==> config.mk <==
export PLATFORM = asap7
export DESIGN_NAME = fft_twiddle_sequencer_flat
export DESIGN_NICKNAME = d
export VERILOG_FILES = /design/src/rtl/fft_twiddle_sequencer_if.sv /design/src/rtl/fft_twiddle_sequencer.sv /design/src/flat_wrapper.sv
export SDC_FILE = /design/constraint.sdc
export NUM_CORES = 1
export LEC_CHECK = 0
export CORE_MARGIN = 0.75
export CORE_UTILIZATION = 40
export CORNER = TC
export CTS_CLUSTER_DIAMETER = 10
export DETAILED_ROUTE_END_ITERATION = 7
export DONT_BUFFER_PORTS = 1
export SLEW_MARGIN = 20
export SYNTH_ARGS = -nofsm -noshare
export SYNTH_HDL_FRONTEND = slang
export SYNTH_SLANG_ARGS = --single-unit
==> constraint.sdc <==
# times in ps, capacitances in fF
create_clock -name clk -period 690 [get_ports clk]
set_input_delay 34.5 -clock clk [delete_from_list [all_inputs] [get_ports clk]]
set_output_delay 34.5 -clock clk [all_outputs]
set_load 0.5 [all_outputs]
==> src/rtl/fft_twiddle_sequencer_if.sv <==
// Butterfly scheduling bus between the FFT twiddle sequencer (master) and the
// butterfly datapath (slave).
interface fft_twiddle_sequencer_if #(
    parameter int LOG2N = 5
);
    logic             start;
    logic             bf_ready;
    logic             bf_valid;
    logic [LOG2N-1:0] addr_a;
    logic [LOG2N-1:0] addr_b;
    logic [5:0]       tw_sel_re;
    logic [5:0]       tw_sel_im;
    logic [2:0]       stage;
    logic             busy;
    logic             done;

    modport master (
        input  start,
        input  bf_ready,
        output bf_valid,
        output addr_a,
        output addr_b,
        output tw_sel_re,
        output tw_sel_im,
        output stage,
        output busy,
        output done
    );

    modport slave (
        output start,
        output bf_ready,
        input  bf_valid,
        input  addr_a,
        input  addr_b,
        input  tw_sel_re,
        input  tw_sel_im,
        input  stage,
        input  busy,
        input  done
    );
endinterface

==> src/rtl/fft_twiddle_sequencer.sv <==
// Stage/butterfly walker for an in-place radix-2 DIT FFT: produces memory
// addresses and 64-entry twiddle ROM selects with a valid/ready handshake.
//
// state  | meaning
// -------+------------------------------------------------------------
// S_IDLE | waiting for start
// S_RUN  | presenting butterfly (s, j); advances on bf_valid & bf_ready
// S_GAP  | pipeline drain between stages, gap down-counter running
// S_DONE | one-cycle done pulse, then back to idle
module fft_twiddle_sequencer #(
    parameter int LOG2N     = 5,
    parameter int STAGE_GAP = 4
) (
    input logic                     clk,
    input logic                     rst_n,
    fft_twiddle_sequencer_if.master bus
);
    localparam int              N        = 1 << LOG2N;
    localparam logic [5:0]      J_LAST   = 6'(N / 2 - 1);
    localparam logic [2:0]      S_LAST   = 3'(LOG2N - 1);
    localparam int              GW       = (STAGE_GAP > 1) ? $clog2(STAGE_GAP) : 1;
    localparam logic [GW-1:0]   GAP_INIT = (STAGE_GAP > 0) ? GW'(STAGE_GAP - 1) : '0;

    typedef enum logic [1:0] {
        S_IDLE = 2'd0,
        S_RUN  = 2'd1,
        S_GAP  = 2'd2,
        S_DONE = 2'd3
    } state_t;

    state_t           r_state;
    state_t           w_state_nxt;
    logic [5:0]       r_j;
    logic [5:0]       w_j_nxt;
    logic [2:0]       r_s;
    logic [2:0]       w_s_nxt;
    logic [GW-1:0]    r_gap;
    logic [GW-1:0]    w_gap_nxt;

    logic             r_bf_valid;
    logic [LOG2N-1:0] r_addr_a;
    logic [LOG2N-1:0] r_addr_b;
    logic [5:0]       r_tw_sel_re;
    logic [5:0]       r_tw_sel_im;
    logic [2:0]       r_stage;
    logic             r_busy;
    logic             r_done;

    logic             w_fire;
    logic             w_run_nxt;
    logic             w_busy_nxt;
    logic [5:0]       w_half;
    logic [5:0]       w_pos;
    logic [5:0]       w_grp;
    logic [LOG2N-1:0] w_addr_a;
    logic [LOG2N-1:0] w_addr_b;
    logic [5:0]       w_k;

    assign w_fire = r_bf_valid & bus.bf_ready;

    always_comb begin
        w_state_nxt = r_state;
        w_j_nxt     = r_j;
        w_s_nxt     = r_s;
        w_gap_nxt   = r_gap;
        case (r_state)
            S_IDLE: begin
                if (bus.start) begin
                    w_state_nxt = S_RUN;
                    w_j_nxt     = '0;
                    w_s_nxt     = '0;
                end
            end
            S_RUN: begin
                if (w_fire) begin
                    if (r_j == J_LAST) begin
                        w_j_nxt = '0;
                        if (r_s == S_LAST) begin
                            w_state_nxt = S_DONE;
                            w_s_nxt     = '0;
                        end else if (STAGE_GAP > 0) begin
                            w_state_nxt = S_GAP;
                            w_s_nxt     = r_s + 3'd1;
                            w_gap_nxt   = GAP_INIT;
                        end else begin
                            w_s_nxt = r_s + 3'd1;
                        end
                    end else begin
                        w_j_nxt = r_j + 6'd1;
                    end
                end
            end
            S_GAP: begin
                if (r_gap == '0) begin
                    w_state_nxt = S_RUN;
                end else begin
                    w_gap_nxt = r_gap - 1'b1;
                end
            end
            S_DONE: begin
                w_state_nxt = S_IDLE;
            end
            default: begin
                w_state_nxt = S_IDLE;
            end
        endcase
    end

    // Butterfly outputs are computed from the next (s, j) so they are registered
    // and appear the cycle after a handshake; a stall recomputes identical values.
    always_comb begin
        w_half     = 6'd1 << w_s_nxt;
        w_pos      = w_j_nxt & (w_half - 6'd1);
        w_grp      = w_j_nxt >> w_s_nxt;
        w_addr_a   = LOG2N'((7'(w_grp) << (w_s_nxt + 3'd1)) | 7'(w_pos));
        w_addr_b   = w_addr_a + LOG2N'(w_half);
        w_k        = w_pos << (3'd5 - w_s_nxt);
        w_run_nxt  = (w_state_nxt == S_RUN);
        w_busy_nxt = (w_state_nxt == S_RUN) || (w_state_nxt == S_GAP);
    end

    always_ff @(posedge clk or negedge rst_n) begin
        if (!rst_n) begin
            r_state     <= S_IDLE;
            r_j         <= '0;
            r_s         <= '0;
            r_gap       <= '0;
            r_bf_valid  <= 1'b0;
            r_addr_a    <= '0;
            r_addr_b    <= '0;
            r_tw_sel_re <= '0;
            r_tw_sel_im <= '0;
            r_stage     <= '0;
            r_busy      <= 1'b0;
            r_done      <= 1'b0;
        end else begin
            r_state     <= w_state_nxt;
            r_j         <= w_j_nxt;
            r_s         <= w_s_nxt;
            r_gap       <= w_gap_nxt;
            r_bf_valid  <= w_run_nxt;
            r_addr_a    <= w_run_nxt ? w_addr_a : '0;
            r_addr_b    <= w_run_nxt ? w_addr_b : '0;
            r_tw_sel_re <= w_run_nxt ? (w_k + 6'd48) : '0;
            r_tw_sel_im <= w_run_nxt ? w_k : '0;
            r_stage     <= w_busy_nxt ? w_s_nxt : '0;
            r_busy      <= w_busy_nxt;
            r_done      <= (w_state_nxt == S_DONE);
        end
    end

    assign bus.bf_valid  = r_bf_valid;
    assign bus.addr_a    = r_addr_a;
    assign bus.addr_b    = r_addr_b;
    assign bus.tw_sel_re = r_tw_sel_re;
    assign bus.tw_sel_im = r_tw_sel_im;
    assign bus.stage     = r_stage;
    assign bus.busy      = r_busy;
    assign bus.done      = r_done;
endmodule
==> src/flat_wrapper.sv <==
// flat-port wrapper written by rule: the top's interface ports become plain ports
module fft_twiddle_sequencer_flat 
#(
    parameter int LOG2N     = 5,
    parameter int STAGE_GAP = 4
)
  (clk, rst_n, bus_start, bus_bf_ready, bus_bf_valid, bus_addr_a, bus_addr_b, bus_tw_sel_re, bus_tw_sel_im, bus_stage, bus_busy, bus_done);
  fft_twiddle_sequencer_if #(.LOG2N(LOG2N)) bus_i ();
  input logic clk;
  input logic rst_n;
  input wire logic [$bits(bus_i.start)-1:0] bus_start;
  input wire logic [$bits(bus_i.bf_ready)-1:0] bus_bf_ready;
  output wire logic [$bits(bus_i.bf_valid)-1:0] bus_bf_valid;
  output wire logic [$bits(bus_i.addr_a)-1:0] bus_addr_a;
  output wire logic [$bits(bus_i.addr_b)-1:0] bus_addr_b;
  output wire logic [$bits(bus_i.tw_sel_re)-1:0] bus_tw_sel_re;
  output wire logic [$bits(bus_i.tw_sel_im)-1:0] bus_tw_sel_im;
  output wire logic [$bits(bus_i.stage)-1:0] bus_stage;
  output wire logic [$bits(bus_i.busy)-1:0] bus_busy;
  output wire logic [$bits(bus_i.done)-1:0] bus_done;
  assign bus_i.start = bus_start;
  assign bus_i.bf_ready = bus_bf_ready;
  assign bus_bf_valid = bus_i.bf_valid;
  assign bus_addr_a = bus_i.addr_a;
  assign bus_addr_b = bus_i.addr_b;
  assign bus_tw_sel_re = bus_i.tw_sel_re;
  assign bus_tw_sel_im = bus_i.tw_sel_im;
  assign bus_stage = bus_i.stage;
  assign bus_busy = bus_i.busy;
  assign bus_done = bus_i.done;
  fft_twiddle_sequencer #(.LOG2N(LOG2N), .STAGE_GAP(STAGE_GAP)) u_core (.clk(clk), .rst_n(rst_n), .bus(bus_i));
endmodule
-- Yosys cells after proc, flatten, opt, wreduce, memory -nomap -nowiden
Cells that the tools add are included.
- multiplexer cells: 25
- bitwise logic cells: 3
- reduce and logical (&&, ||, !) cells: 5
- equality and inequality tests: 12
- add/subtract/negate cells: 8
- shifts and indexed selects: 4
- operators with widths (operator ; count):
    6-bit two-way mux ; 5
    2-bit two-way mux ; 8
    3-bit two-way mux ; 5
    6-bit case mux with 2 select lines ; 1
    5-bit two-way mux ; 2
    2-bit == test (second input constant) ; 4
    2-bit case mux with 4 select lines ; 1
    3-bit by 1-bit adder with 3-bit output (second input constant) ; 2
    6-bit by 1-bit adder with 6-bit output (second input constant) ; 1
    6-bit adder (second input constant) ; 1
    6-bit bitwise AND ; 1
    6-bit by 4-bit == test with 1-bit output (second input constant) ; 1
    3-bit case mux with 2 select lines ; 1
    1-bit by 3-bit left shift with 6-bit output (first input constant) ; 1
    6-bit by 3-bit left shift with 5-bit output ; 1
    6-bit by 3-bit left shift with 6-bit output ; 1
    6-bit by 3-bit >> shifter with 6-bit output ; 1
    6-bit by 1-bit subtractor with 6-bit output (second input constant) ; 1
    5-bit adder ; 1
    5-bit OR ; 1
    5-bit AND reduction ; 1
    2-bit by 1-bit == test with 1-bit output (second input constant) ; 2
    2-bit zero test ; 2
    2-bit by 1-bit != test with 1-bit output (second input constant) ; 2
    other kinds (9) ; 10
- output and inout bits: 28
- register bits: 41
- input bits: 4
- logic and storage cells: 69

-- Depth between registers and ports, before layout
Gate-level depths: netlist of the first run.
- word-level depth: 11
- depth in mapped cells: 10
- depth with buffers taken out: 9

-- Worst setup path after synthesis of the first run
Ideal clock, no wire load.
- path kind: reg2reg
- start: register u_core.r_j[1]
- end: register u_core.r_addr_b[4] (netlist: u_core.bus.addr_b[4])
- required time: 681.6 ps
- path slack: 312.7 ps
- setup time: 8.4 ps
- arrival: 368.9 ps
- buffers on the path: 1
- stages on the path, launching flop included: 10
- period minus slack after synthesis: 377.3 ps
- cell sequence: DFFASRHQNx1 > OR2x2 > OR5x2 > OR3x1 > AOI221x1 > INVx4 > OA21x2 > OA211x2 > BUFx6f > AO21x2
- cells in the longest elaborated chain, start to end: 10
- elaborated cells between the ends (all ways): 22
- those cells by class: add/sub: 4; eq/ne: 2; shift: 3; mux: 11; bitwise: 2
- ends and longest elaborated chain (what ; line ; source):
    start, declared ; fft_twiddle_sequencer.sv:33 ; logic [5:0] r_j;
    start signal, assigned ; fft_twiddle_sequencer.sv:138 ; r_j <= w_j_nxt;
    6-bit by 4-bit == test with 1-bit output (*) ; fft_twiddle_sequencer.sv:76 ; if (r_j == J_LAST) begin
    3-bit two-way mux (*) ; fft_twiddle_sequencer.sv:76 ;
    3-bit two-way mux (*) ; fft_twiddle_sequencer.sv:75 ; if (w_fire) begin
    3-bit case mux with 2 select lines (*) ; fft_twiddle_sequencer.sv:66 ; case (r_state)
    net u_core.w_s_nxt[2] ; fft_twiddle_sequencer.sv:36 ; logic [2:0] w_s_nxt;
    1-bit by 3-bit left shift with 6-bit output ; fft_twiddle_sequencer.sv:112 ; w_half = 6'd1 << w_s_nxt;
    6-bit by 1-bit subtractor with 6-bit output ; fft_twiddle_sequencer.sv:113 ; w_pos = w_j_nxt & (w_half - 6'd1);
    6-bit bitwise AND ; fft_twiddle_sequencer.sv:113 ;
    5-bit OR ; fft_twiddle_sequencer.sv:115 ; w_addr_a = LOG2N'((7'(w_grp) << (w_s_nxt + 3'd1)) | 7'(w_pos));
    5-bit adder (*) ; fft_twiddle_sequencer.sv:116 ; w_addr_b = w_addr_a + LOG2N'(w_half);
    5-bit two-way mux (*) ; fft_twiddle_sequencer.sv:143 ; r_addr_b <= w_run_nxt ? w_addr_b : '0;
    end signal, assigned ; fft_twiddle_sequencer.sv:143 ;
    end, declared ; fft_twiddle_sequencer.sv:42 ; logic [LOG2N-1:0] r_addr_b;
The timed path passes the listed nets; every way through them passes the cells marked *.
A chain may end at the register's enable or synchronous reset.

-- Worst setup path in the final report of the first run
- start: register u_core.r_state[0]
- end: register u_core.r_tw_sel_re[2] (netlist: u_core.bus.tw_sel_re[2])
- cells in the longest elaborated chain, start to end: 8
- elaborated cells between the ends (all ways): 19
- those cells by class: add/sub: 3; eq/ne: 4; shift: 2; mux: 8; bitwise: 1; reduce/logical: 1
- ends and longest elaborated chain (what ; line ; source):
    start, declared ; fft_twiddle_sequencer.sv:31 ; state_t r_state;
    start signal, assigned ; fft_twiddle_sequencer.sv:137 ; r_state <= w_state_nxt;
    2-bit by 1-bit == test with 1-bit output / 2-bit zero test (equally long branches) ; fft_twiddle_sequencer.sv:66 ;
    3-bit case mux with 2 select lines ; fft_twiddle_sequencer.sv:66 ;
    1-bit by 3-bit left shift with 6-bit output ; fft_twiddle_sequencer.sv:112 ;
    6-bit by 1-bit subtractor with 6-bit output ; fft_twiddle_sequencer.sv:113 ;
    6-bit bitwise AND ; fft_twiddle_sequencer.sv:113 ;
    6-bit by 3-bit left shift with 6-bit output ; fft_twiddle_sequencer.sv:117 ; w_k = w_pos << (3'd5 - w_s_nxt);
    6-bit adder ; fft_twiddle_sequencer.sv:144 ; r_tw_sel_re <= w_run_nxt ? (w_k + 6'd48) : '0;
    6-bit two-way mux (*) ; fft_twiddle_sequencer.sv:144 ;
    end signal, assigned ; fft_twiddle_sequencer.sv:144 ;
    end, declared ; fft_twiddle_sequencer.sv:43 ; logic [5:0] r_tw_sel_re;
Every way passes the cells marked *; elsewhere a longest branch is shown, timed or not.

==> metrics, run 1 <==
status completed; clock skew 4.50 ps; RSZ-0062 raised after global routing no; final core occ 44.3%; CTS Buffer Depth 2; Worst Hold Class primary input to async pin; Yosys Warn Count 1; Clock H-tree levels 2; WP data arrival 451 ps; Pleak 0.0218 uW; async set or reset register ratio after synthesis 100%; final wirelength 476 um; Core Area 70.5 um2; IR drop worst, VDD 0.00143 V; CTS tree done; WP buf/inv 2; Routed Antenna Nets 0; vias per std cell 6.25; Ant. Diodes 0; max-slew violation count 0; Max-Cap Viols 0; # setup viols final 0; Synth area leader DFFASRHQNx1; Die Y 9.94 um; Final HPWL DP 348 um; #FFs+latches synth 35; Inserted Clock Buffers 5; Worst setup SP type register; worst endpoint required time 725 ps; fmax 2410 MHz; Fin. Hold Viols 0; critical-path maximum fanout 12; post-CTS setup buffer count 0; sequential cell area fraction in the yosys report 46.5%; global-route usage over all layers 6.44%; initial core utilization 40.4%; Mapped Cells 212; Rel. slew slack 53.0%; GR peak layer M2; Core Rows 31; IO Count 32; fin cells 301; Placer Congestion 0.526; final net count 242; DR iter-0 viols 58; Final period util 60.3%; worst skew pair latency 51 ps; crit path cell chain INVx1, AND2x4, AND5x1, NOR2x1, INVx1, AND3x1, AND2x2, OA21x2; area of the mapped netlist 28.5 um2; post-synth cell types 38; Avg Cell Area, Syn 0.134 um2; CP most frequent cell INVx1; first-pass GRT wire length 805 um; cell count after placement 292; share of cells above drive strength 1 25.9%; die area 98.8 um2; Pre-antenna DRT Iters 4; clk sinks 35; Max stage delay on crit path 83 ps; worst hold slack 4.53 ps; Cell Pwr Density 6210 nW/um2; Chip Width 9.94 um; global route overflow 0; GR Util M3 12.4%; Tmin final 416 ps; Buffers on Ports 0; Layout area overhead 9.67%; cell family with most CP delay simple AND/OR/NAND/NOR gates; WL per Instance 1.58 um; CP Class register to register; DRC 0; vias in the first global route 1695; slowest CP cell DFFASRHQNx1; vias post-DR 1882; root buffer cell BUFx2; largest net degree at the start of global routing 36; crit end category register; Setup TNS Final 0 ps; Synth area leaders DFFASRHQNx1 (47%), INVx1 (6.0%), AND2x2 (5.2%), AND3x1 (4.0%), OA211x2 (3.7%); dominant synthesized flop cell DFFASRHQNx1; Worst-path clk slew 31 ps; measured slew at the worst slew-check pin 150 ps; Yosys top cell area share 46.5%; M4 usage 2.85%; global routing usage on M2 14.3%
## where the power goes
part	switching, uW	internal (uW)	total [uW]
clock	19.0	16.2	35.3
sequential	8.83	66.8	75.6
combinational	43.6	39.5	83.1
total	71.5	123	194
## path summary, 6_finish.rpt
check / from / end / slack [ps] / cells after the start
worst max-delay path: u_core.r_state[0] / u_core.bus.tw_sel_re[2] / 274 / 8
worst max register to register: u_core.r_state[0] / u_core.bus.tw_sel_re[2] / 274 / 8
worst min register to register: u_core.r_gap[1] / u_core.r_gap[1] / 66 / 1
max in group asynchronous: rst_n / u_core.bus.tw_sel_im[4] / 650 / 1
worst min-delay path: rst_n / u_core.bus.stage[0] / 5 / 1
min in group clk: bus_bf_ready / u_core.r_j[0] / 13 / 2
## layer usage
layer / wire length [um] / up-vias
M1: - / 705
M2: 183 / 1059
M3: 229 / 98
M4: 50 / 20
M5: 13 / 0
M6: 0 / 0
M7: 0 / -
## cell families after synthesis
| kind of cell | count (synthesis) | synth area share, % |
|---|---|---|
| other | 2 | 0.307 |
| XOR/XNOR | 1 | 0.563 |
| AND/OR/NAND/NOR | 75 | 24.9 |
| flip-flops | 35 | 46.5 |
| AO/OA/AOI/OAI | 41 | 16.4 |
| buffers and inverters | 58 | 11.4 |
## layout make-up
| type | instances | area, um2 |
|---|---|---|
| tap | 62 | 1.81 |
| timing repair buffer | 1 | 0.0729 |
| multi-input combinational | 117 | 11.9 |
| inverter | 42 | 1.91 |
| clock buffer | 8 | 0.714 |
| fill | 387 | 39.2 |
| tie | 36 | 1.57 |
| sequential | 35 | 13.3 |
## per-stage QoR
| stage | worst slack, ps | total power, uW | area, um2 |
|---|---|---|---|
| detailed placement | 280 | 160 | 30.5 |
| global placement | 286 | 160 | 30.5 |
| global route | 256 | 203 | 31.3 |
| CTS | 275 | 196 | 31.3 |
| finish | 274 | 194 | 31.3 |
| floorplan | 313 | 159 | 30.0 |
## repair_timing
item / CTS / global route
setup endpoints to repair: 0 / 0
gates resized for setup: 0 / 0
endpoints found under the hold margin: 35 / 0
hold buffers: 1 / 0
## state kept, by name (all words and copies together), names as in the netlist
signal,flops
u_core.r_state,2
u_core.bus.busy,1
u_core.r_j,6
u_core.bus.addr_b,5
u_core.bus.bf_valid,1
u_core.bus.done,1
u_core.bus.tw_sel_im,1
u_core.bus.tw_sel_re,5
u_core.r_s,3
u_core.r_gap,2
u_core.bus.addr_a,5
u_core.bus.stage,3
## Yosys cell counts (all sizes together), types with 2 or more instances
master	count
NOR2	5
AND2	18
INV	42
OAI21	3
NAND2	10
AND3	13
AOI221	2
OA211	9
DFFASRHQN	35
OA21	10
OR2	7
AND5	3
OR3	6
AO21	11
AND4	5
BUF	16
OR5	2
OR4	4
## layout by cell type, fill, tap and decap left out, types with 2 or more instances in the layout
| cell | count |
|---|---|
| BUFx2 | 8 |
| DFFASRHQNx1 | 35 |
| AND4x1 | 4 |
| OA21x2 | 10 |
| OA211x2 | 9 |
| AND2x2 | 17 |
| INVx1 | 39 |
| TIEHIx1 | 35 |
| OR3x1 | 6 |
| NAND2x1 | 10 |
| OAI21x1 | 3 |
| OR4x1 | 3 |
| AND3x1 | 13 |
| NOR2x1 | 5 |
| AND5x1 | 3 |
| OR2x2 | 7 |
| AOI221x1 | 2 |
| AO21x1 | 10 |
| INVx2 | 2 |
## worst reg2reg max path, stage delays in order (launching register included)
cell and delay [ps]:
DFFASRHQNx1 83, INVx1 50, AND2x4 38, AND5x1 49, NOR2x1 39, INVx1 57, AND3x1 41, AND2x2 22
OA21x2 21
No activity file was read; power rests on OpenSTA's default activity.
==> run 2, diff against run 1 <==
--- a/config.mk
+++ b/config.mk
@@ -5,6 +5,7 @@
 export SDC_FILE = /design/constraint.sdc
 export NUM_CORES = 1
 export LEC_CHECK = 0
+export ABC_AREA = 1
 export CORE_MARGIN = 0.75
 export CORE_UTILIZATION = 40
 export CORNER = TC
==> constraint.sdc (replaced) <==
# times in ps, capacitances in fF
create_clock -name clk -period 410 [get_ports clk]
set_input_delay 20.5 -clock clk [delete_from_list [all_inputs] [get_ports clk]]
set_output_delay 20.5 -clock clk [all_outputs]
set_load 0.5 [all_outputs]
==> run 2 against run 1 <==
  * Clock-buffer cell count unchanged
  * Via count up 22%
  * Non-clock buffer count up 15
  * Synthesized cell count up 35%
  * Clock power up 120%
  * Combinational power rose to 6.5 times the previous value
  * Critical path type unchanged
  * Global-route usage up 0.23 points
  * Register-to-register slack worse by 260 ps
  * Design area up 29%
==> metrics, run 2 <==
WP data arrival 425 ps (-25 ps); status completed; cell area after layout 40.5 um2 (+29%); Worst Hold Class primary input to async pin; Placer Congestion 0.577 (+9.7%); CTS tree done; Setup TNS Final 0 ps (unchanged); root buffer cell BUFx2; worst hold slack 5.13 ps (+0.605 ps); sequential cell area fraction in the yosys report 37.1% (-9.5 points); vias per std cell 5.75 (-8.1%); Die Y 11.0 um (+10%); Chip Width 11.0 um (+10%); Avg Cell Area, Syn 0.125 um2 (-6.9%); Synth area leader DFFASRHQNx1; Cell Pwr Density 19700 nW/um2 (+220%); post-synth cell types 31 (-18%); #FFs+latches synth 35 (unchanged); Synth area leaders DFFASRHQNx1 (37%), NOR2x1 (10%), NAND2x1 (8.1%), AOI21x1 (7.8%), INVx1 (6.1%); max FFs per register 6 (unchanged); CTS Buffer Depth 2 (unchanged); final core occ 46.7% (+2.3 points); Final period util 95.3% (+35 points); global route overflow 0 (unchanged); worst endpoint required time 445 ps (-281 ps); DRC 0 (unchanged); Inserted Clock Buffers 5 (unchanged); crit end category register; Routed Antenna Nets 0 (unchanged); Core Rows 34 (+9.7%); share of cells above drive strength 1 21.1% (-4.9 points); Yosys Warn Count 1 (unchanged); Core Area 86.8 um2 (+23%); WL per Instance 1.56 um (-1.7%); DRT M2 WL 265 um (+45%); # resized after CTS 0 (unchanged); Max-Cap Viols 0 (unchanged); vias post-DR 2298 (+22%); clock skew 5.06 ps (+0.562 ps); Layout area overhead 13.0%; CP Class register to register; vias in the first global route 2152 (+27%); first-pass GRT wire length 1030 um (+28%); Worst-path clk slew 35 ps (+4 ps); # setup viols final 0 (unchanged); Clock H-tree levels 2 (unchanged); async set or reset register ratio after synthesis 100% (unchanged); Final HPWL DP 508 um (+46%); Post-synth top cells INVx1 (50), NOR2x1 (41), DFFASRHQNx1 (35), NAND2x1 (33), AOI21x1 (24); global-route usage over all layers 6.67% (+0.23 points); die area 120 um2 (+22%); max-slew violation count 0 (unchanged); IO Count 32 (unchanged); DR iter-0 viols 36 (-38%); M3 wire len 308 um (+34%); Yosys top cell area share 37.1% (-9.5 points); most common cell in the netlist INVx1; Buffers on Ports 0 (unchanged); IR drop worst, VDD 0.00408 V (+180%); critical-path maximum fanout 6 (-6); final net count 335 (+38%); Rel. slew slack 52.3% (-0.66 points); Fin. Hold Viols 0 (unchanged); Mapped Cells 286 (+35%); fmax 2560 MHz (+6.4%); largest net degree at the start of global routing 36 (unchanged); Pre-antenna DRT Iters 3 (-1); Pleak 0.0267 uW (+22%); Worst setup SP type register; highest routed layer M5; dpl cell area 39.2 um2 (+29%); clk sinks 35 (unchanged); RSZ-0062 raised after global routing no; worst skew pair latency 53 ps (+2 ps); dominant synthesized flop cell DFFASRHQNx1; initial core utilization 41.3% (+0.85 points); area of the mapped netlist 35.8 um2 (+26%); Tmin final 391 ps (-24.9 ps); Biggest register u_core.r_j; WL M4 38 um (-24%); final wirelength 622 um (+31%); measured slew at the worst slew-check pin 153 ps (+2.12 ps); commonest non-fill, non-tap cells in the layout INVx1 (50), NOR2x1 (41), DFFASRHQNx1 (35), TIEHIx1 (35), NAND2x1 (33); commonest non-fill, non-tap cell in the layout INVx1; Ant. Diodes 0 (unchanged)
-- run 2: cell count changes in the layout (fill, tap and decap cells not counted), moves of 11 or more --
cell | before | now
NOR2x1 | 5 | 41
INVx1 | 39 | 50
NAND2x1 | 10 | 33
AOI21x1 | 1 | 24
BUFx3 | 0 | 13
-- run 2: routing by layer --
metal | vias up | GRT usage (%)
M1 | 917 | -
M2 | 1275 | 16.0
M4 | 23 | 2.03
M7 | - | 0
M5 | 0 | 1.45
M3 | 83 | 13.0
M6 | 0 | 0
-- run 2: final cells by class --
cell class | count | area (um2)
fillers | 500 | 46.3
multi-input cells | 176 | 18.4
flip-flops and latches | 35 | 13.3
inverters | 61 | 2.95
well taps | 68 | 1.98
tie cells | 36 | 1.57
repair buffers | 16 | 1.36
clock buffers | 8 | 0.977
-- run 2: worst paths after layout --
| check | slack (ps) | endpoint | start | cells after the start |
|---|---|---|---|---|
| max in group asynchronous | 369 | u_core.r_j[2] | rst_n | 2 |
| worst min register to register | 79 | u_core.r_gap[0] | u_core.r_gap[0] | 2 |
| worst min-delay path | 5 | u_core.bus.addr_a[2] | rst_n | 2 |
| worst max register to register | 19 | u_core.bus.addr_b[3] | u_core.bus.bf_valid | 14 |
| worst max-delay path | 19 | u_core.bus.addr_b[3] | u_core.bus.bf_valid | 14 |
| min in group clk | 7 | u_core.r_j[3] | bus_start | 4 |
-- run 2: power breakdown --
group          switching, uW  leakage, uW  total (uW)  internal (uW)
registers               28.0      0.00575         183            155
clock network           35.3      0.00126        78.2           42.9
logic                    347       0.0197         536            190
-- run 2: metrics by stage --
| stage | setup WS (ps) | instances | total power (uW) |
|---|---|---|---|
| CTS | 14.6 | 399 | 801 |
| global route | 2.63 | 400 | 838 |
| global placement | 13.8 | 388 | 719 |
| finish | 19.1 | 400 | 798 |
| floorplan | 22.7 | 320 | 666 |
| detailed placement | 14.4 | 388 | 721 |
-- run 2: worst max-delay path, cell delays in order (launching register included) --
cell         delay, ps
DFFASRHQNx1         78
INVx3               15
NAND2x2             22
NOR2x2              22
NAND2x2             20
NOR2x2              19
NOR2x1              14
OAI21x1             31
NAND2x2             37
NOR2x1              21
NOR2x1              22
AOI21x1             18
OAI21x1             18
AOI21x1             16
AOI21x1             15
-- run 2: logic make-up after synthesis --
family / after synthesis / synth area share (%)
XOR/XNOR: 1 / 0.448
AO/OA/AOI/OAI: 53 / 16.9
AND/OR/NAND/NOR: 122 / 34.0
flip-flops: 35 / 37.1
other: 2 / 0.244
buffers and inverters: 73 / 11.4
-- run 2: timing repair --
| action | CTS | global route |
|---|---|---|
| setup buffers | 0 | 1 |
| hold buffers | 3 | 0 |
| setup endpoints to repair | 0 | 1 |
| endpoints found under the hold margin | 36 | 0 |
==> run 3, diff against run 2 <==
--- a/config.mk
+++ b/config.mk
@@ -5,7 +5,7 @@
 export SDC_FILE = /design/constraint.sdc
 export NUM_CORES = 1
 export LEC_CHECK = 0
-export ABC_AREA = 1
+export ABC_AREA = 0
 export CORE_MARGIN = 0.75
 export CORE_UTILIZATION = 40
 export CORNER = TC
==> run 3 against run 2 <==
  * Hold slack lost 3.2 ps
  * Wire length shrank 22%
  * Die area shrank 18%
  * Flip-flop and latch count is the same
  * Global-route usage shrank 0.22 points
  * Register-to-register slack is essentially flat
  * Largest power group unchanged
==> metrics, run 3 (synthesis gave the netlist of run 1 again) <==
measured slew at the worst slew-check pin 148 ps (-4.29 ps); Tmin final 390 ps (-0.392 ps); worst slack, placed 26.4 ps (+11.9 ps); WP data arrival 439 ps (+14 ps); Max-Cap Viols 0 (unchanged); die area 98.8 um2 (-18%); clk sinks 35 (unchanged); vias per std cell 5.84 (+1.6%); Clock H-tree levels 2 (unchanged); final net count 252 (-25%); CTS Buffer Depth 2 (unchanged); cell count after placement 299 (-23%); Die Y 9.94 um (-9.3%); RSZ-0062 raised after global routing no; Layout area overhead 12.6%; IR drop worst, VDD 0.00229 V (-44%); global-route usage over all layers 6.44% (-0.22 points); fin cells 311 (-22%); DR iter-0 viols 27 (-25%); multi-input logic area 11.9 um2 (-35%); Worst-path clk slew 31 ps (-4 ps); worst skew pair latency 51 ps (-2 ps); root buffer cell BUFx2; Buffers on Ports 0 (unchanged); worst endpoint required time 459 ps (+14 ps); Hold Startpoint bus_start; slowest CP cell DFFASRHQNx1; crit end category register; Fillers 370 (-26%); commonest non-fill, non-tap cells in the layout INVx1 (39), DFFASRHQNx1 (35), TIEHIx1 (35); Ant. Diodes 0 (unchanged); status completed; worst hold slack 1.97 ps (-3.16 ps); vias in the first global route 1686 (-22%); WL per Instance 1.56 um (+0.29%); Placer Congestion 0.526 (-8.9%); largest net degree at the start of global routing 36 (unchanged); crit path cell chain OR2x2, OR5x2, OR3x1, AOI221x1, INVx4, AND2x2, OA211x2, OA21x2; Pre-antenna DRT Iters 3 (unchanged); Core Area 70.5 um2 (-19%); final wirelength 485 um (-22%); Rel. slew slack 53.7% (+1.3 points); CP Class register to register; global routing usage on M2 14.8% (-1.2 points); max-slew violation count 0 (unchanged); commonest non-fill, non-tap cell in the layout INVx1; IO Count 32 (unchanged); first-pass GRT wire length 803 um (-22%); vias post-DR 1815 (-21%); cell family with most CP delay simple AND/OR/NAND/NOR gates; Fin. Hold Viols 0 (unchanged); cell count along the critical path 8 (-6); Cell Pwr Density 10400 nW/um2 (-47%); Setup crit start u_core.r_j[1]; CTS tree done; Routed Antenna Nets 0 (unchanged); M4 usage 2.32% (+0.29 points); Worst R2R Start u_core.r_j[1]; GR Util M3 12.4% (-0.57 points); worst setup margin 19.5 ps (+0.392 ps); fmax 2560 MHz (+0.10%); clock skew 4.14 ps (-0.918 ps); Worst Reg2Reg Path Length in Cells 8 (-6); GR peak layer M2; Chip Width 9.94 um (-9.3%); Max stage delay on crit path 78 ps (about the same); share of cells above drive strength 1 28.9% (+7.8 points); WHS Path Cells 3; DRC 0 (unchanged); Biggest register u_core.r_j; critical-path maximum fanout 10 (+4); Final period util 95.2% (-0.096 points); Final HPWL DP 359 um (-29%); sequential cell area 13.3 um2 (unchanged); Worst setup SP type register; WP buf/inv 1 (unchanged); Core Rows 31 (-8.8%); Inserted Clock Buffers 5 (unchanged); global route overflow 0 (unchanged); Worst Hold Class primary input to register; Setup TNS Final 0 ps (unchanged); # setup viols final 0 (unchanged); Pleak 0.0233 uW (-13%); max FFs per register 6 (unchanged); initial core utilization 40.4% (-0.85 points)
-- run 3: cell types whose count changed in the layout (fill, tap and decap cells not counted), sizes merged, moves of 8 or more --
cell   change
NOR2      -43
OA211      +8
AOI21     -23
OAI21      -8
INV       -19
NAND2     -31
-- run 3: final timing paths --
check | end | slack [ps]
max | u_core.bus.tw_sel_re[3] | 20
min | u_core.r_j[3] | 2
max reg2reg | u_core.bus.tw_sel_re[3] | 20
min reg2reg | u_core.r_gap[1] | 67
max in group asynchronous | u_core.bus.addr_a[3] | 370
min in group asynchronous | u_core.r_j[5] | 7
-- run 3: where the power goes --
group / internal, uW / switching, uW
Clock: 27.3 / 32.2
Combinational: 71.5 / 76.6
Sequential: 112 / 14.2
Total: 211 / 123
-- run 3: layout make-up --
class | count | share of cell area (%)
tie | 36 | 4.91
clock buffer | 8 | 2.23
timing repair buffer | 11 | 2.82
inverter | 42 | 5.95
sequential | 35 | 41.3
tap | 62 | 5.63
multi-input combinational | 117 | 37.1
-- run 3: per-layer routing --
layer / routed length (um) / up-vias
M2: 201 / 1002
M1: - / 725
M7: 0 / -
M5: 12 / 0
M4: 37 / 19
M3: 233 / 69
M6: 0 / 0
-- run 3: tightest hold or removal path: stages --
cell and delay (ps):
OAI21x1 15, OAI21x1 17, NOR2x1 17
-- run 3: repair_timing --
| action | CTS | global route |
|---|---|---|
| hold buffers | 4 | 0 |
| endpoints found under the hold margin | 37 | 0 |
| gates resized for setup | 0 | 0 |
| setup buffers | 0 | 0 |
-- run 3: stage by stage --
| step | total power [uW] | cell area (um2) | util (%) |
|---|---|---|---|
| 2_1_floorplan | 267 | 30.0 | - |
| 3_3_place_gp | 275 | 31.1 | 44.1 |
| 3_5_place_dp | 275 | 31.1 | 44.1 |
| 4_1_cts | 337 | 32.1 | 45.5 |
| 5_1_grt | 351 | 32.1 | 45.5 |
| 6_report | 334 | 32.1 | 45.5 |
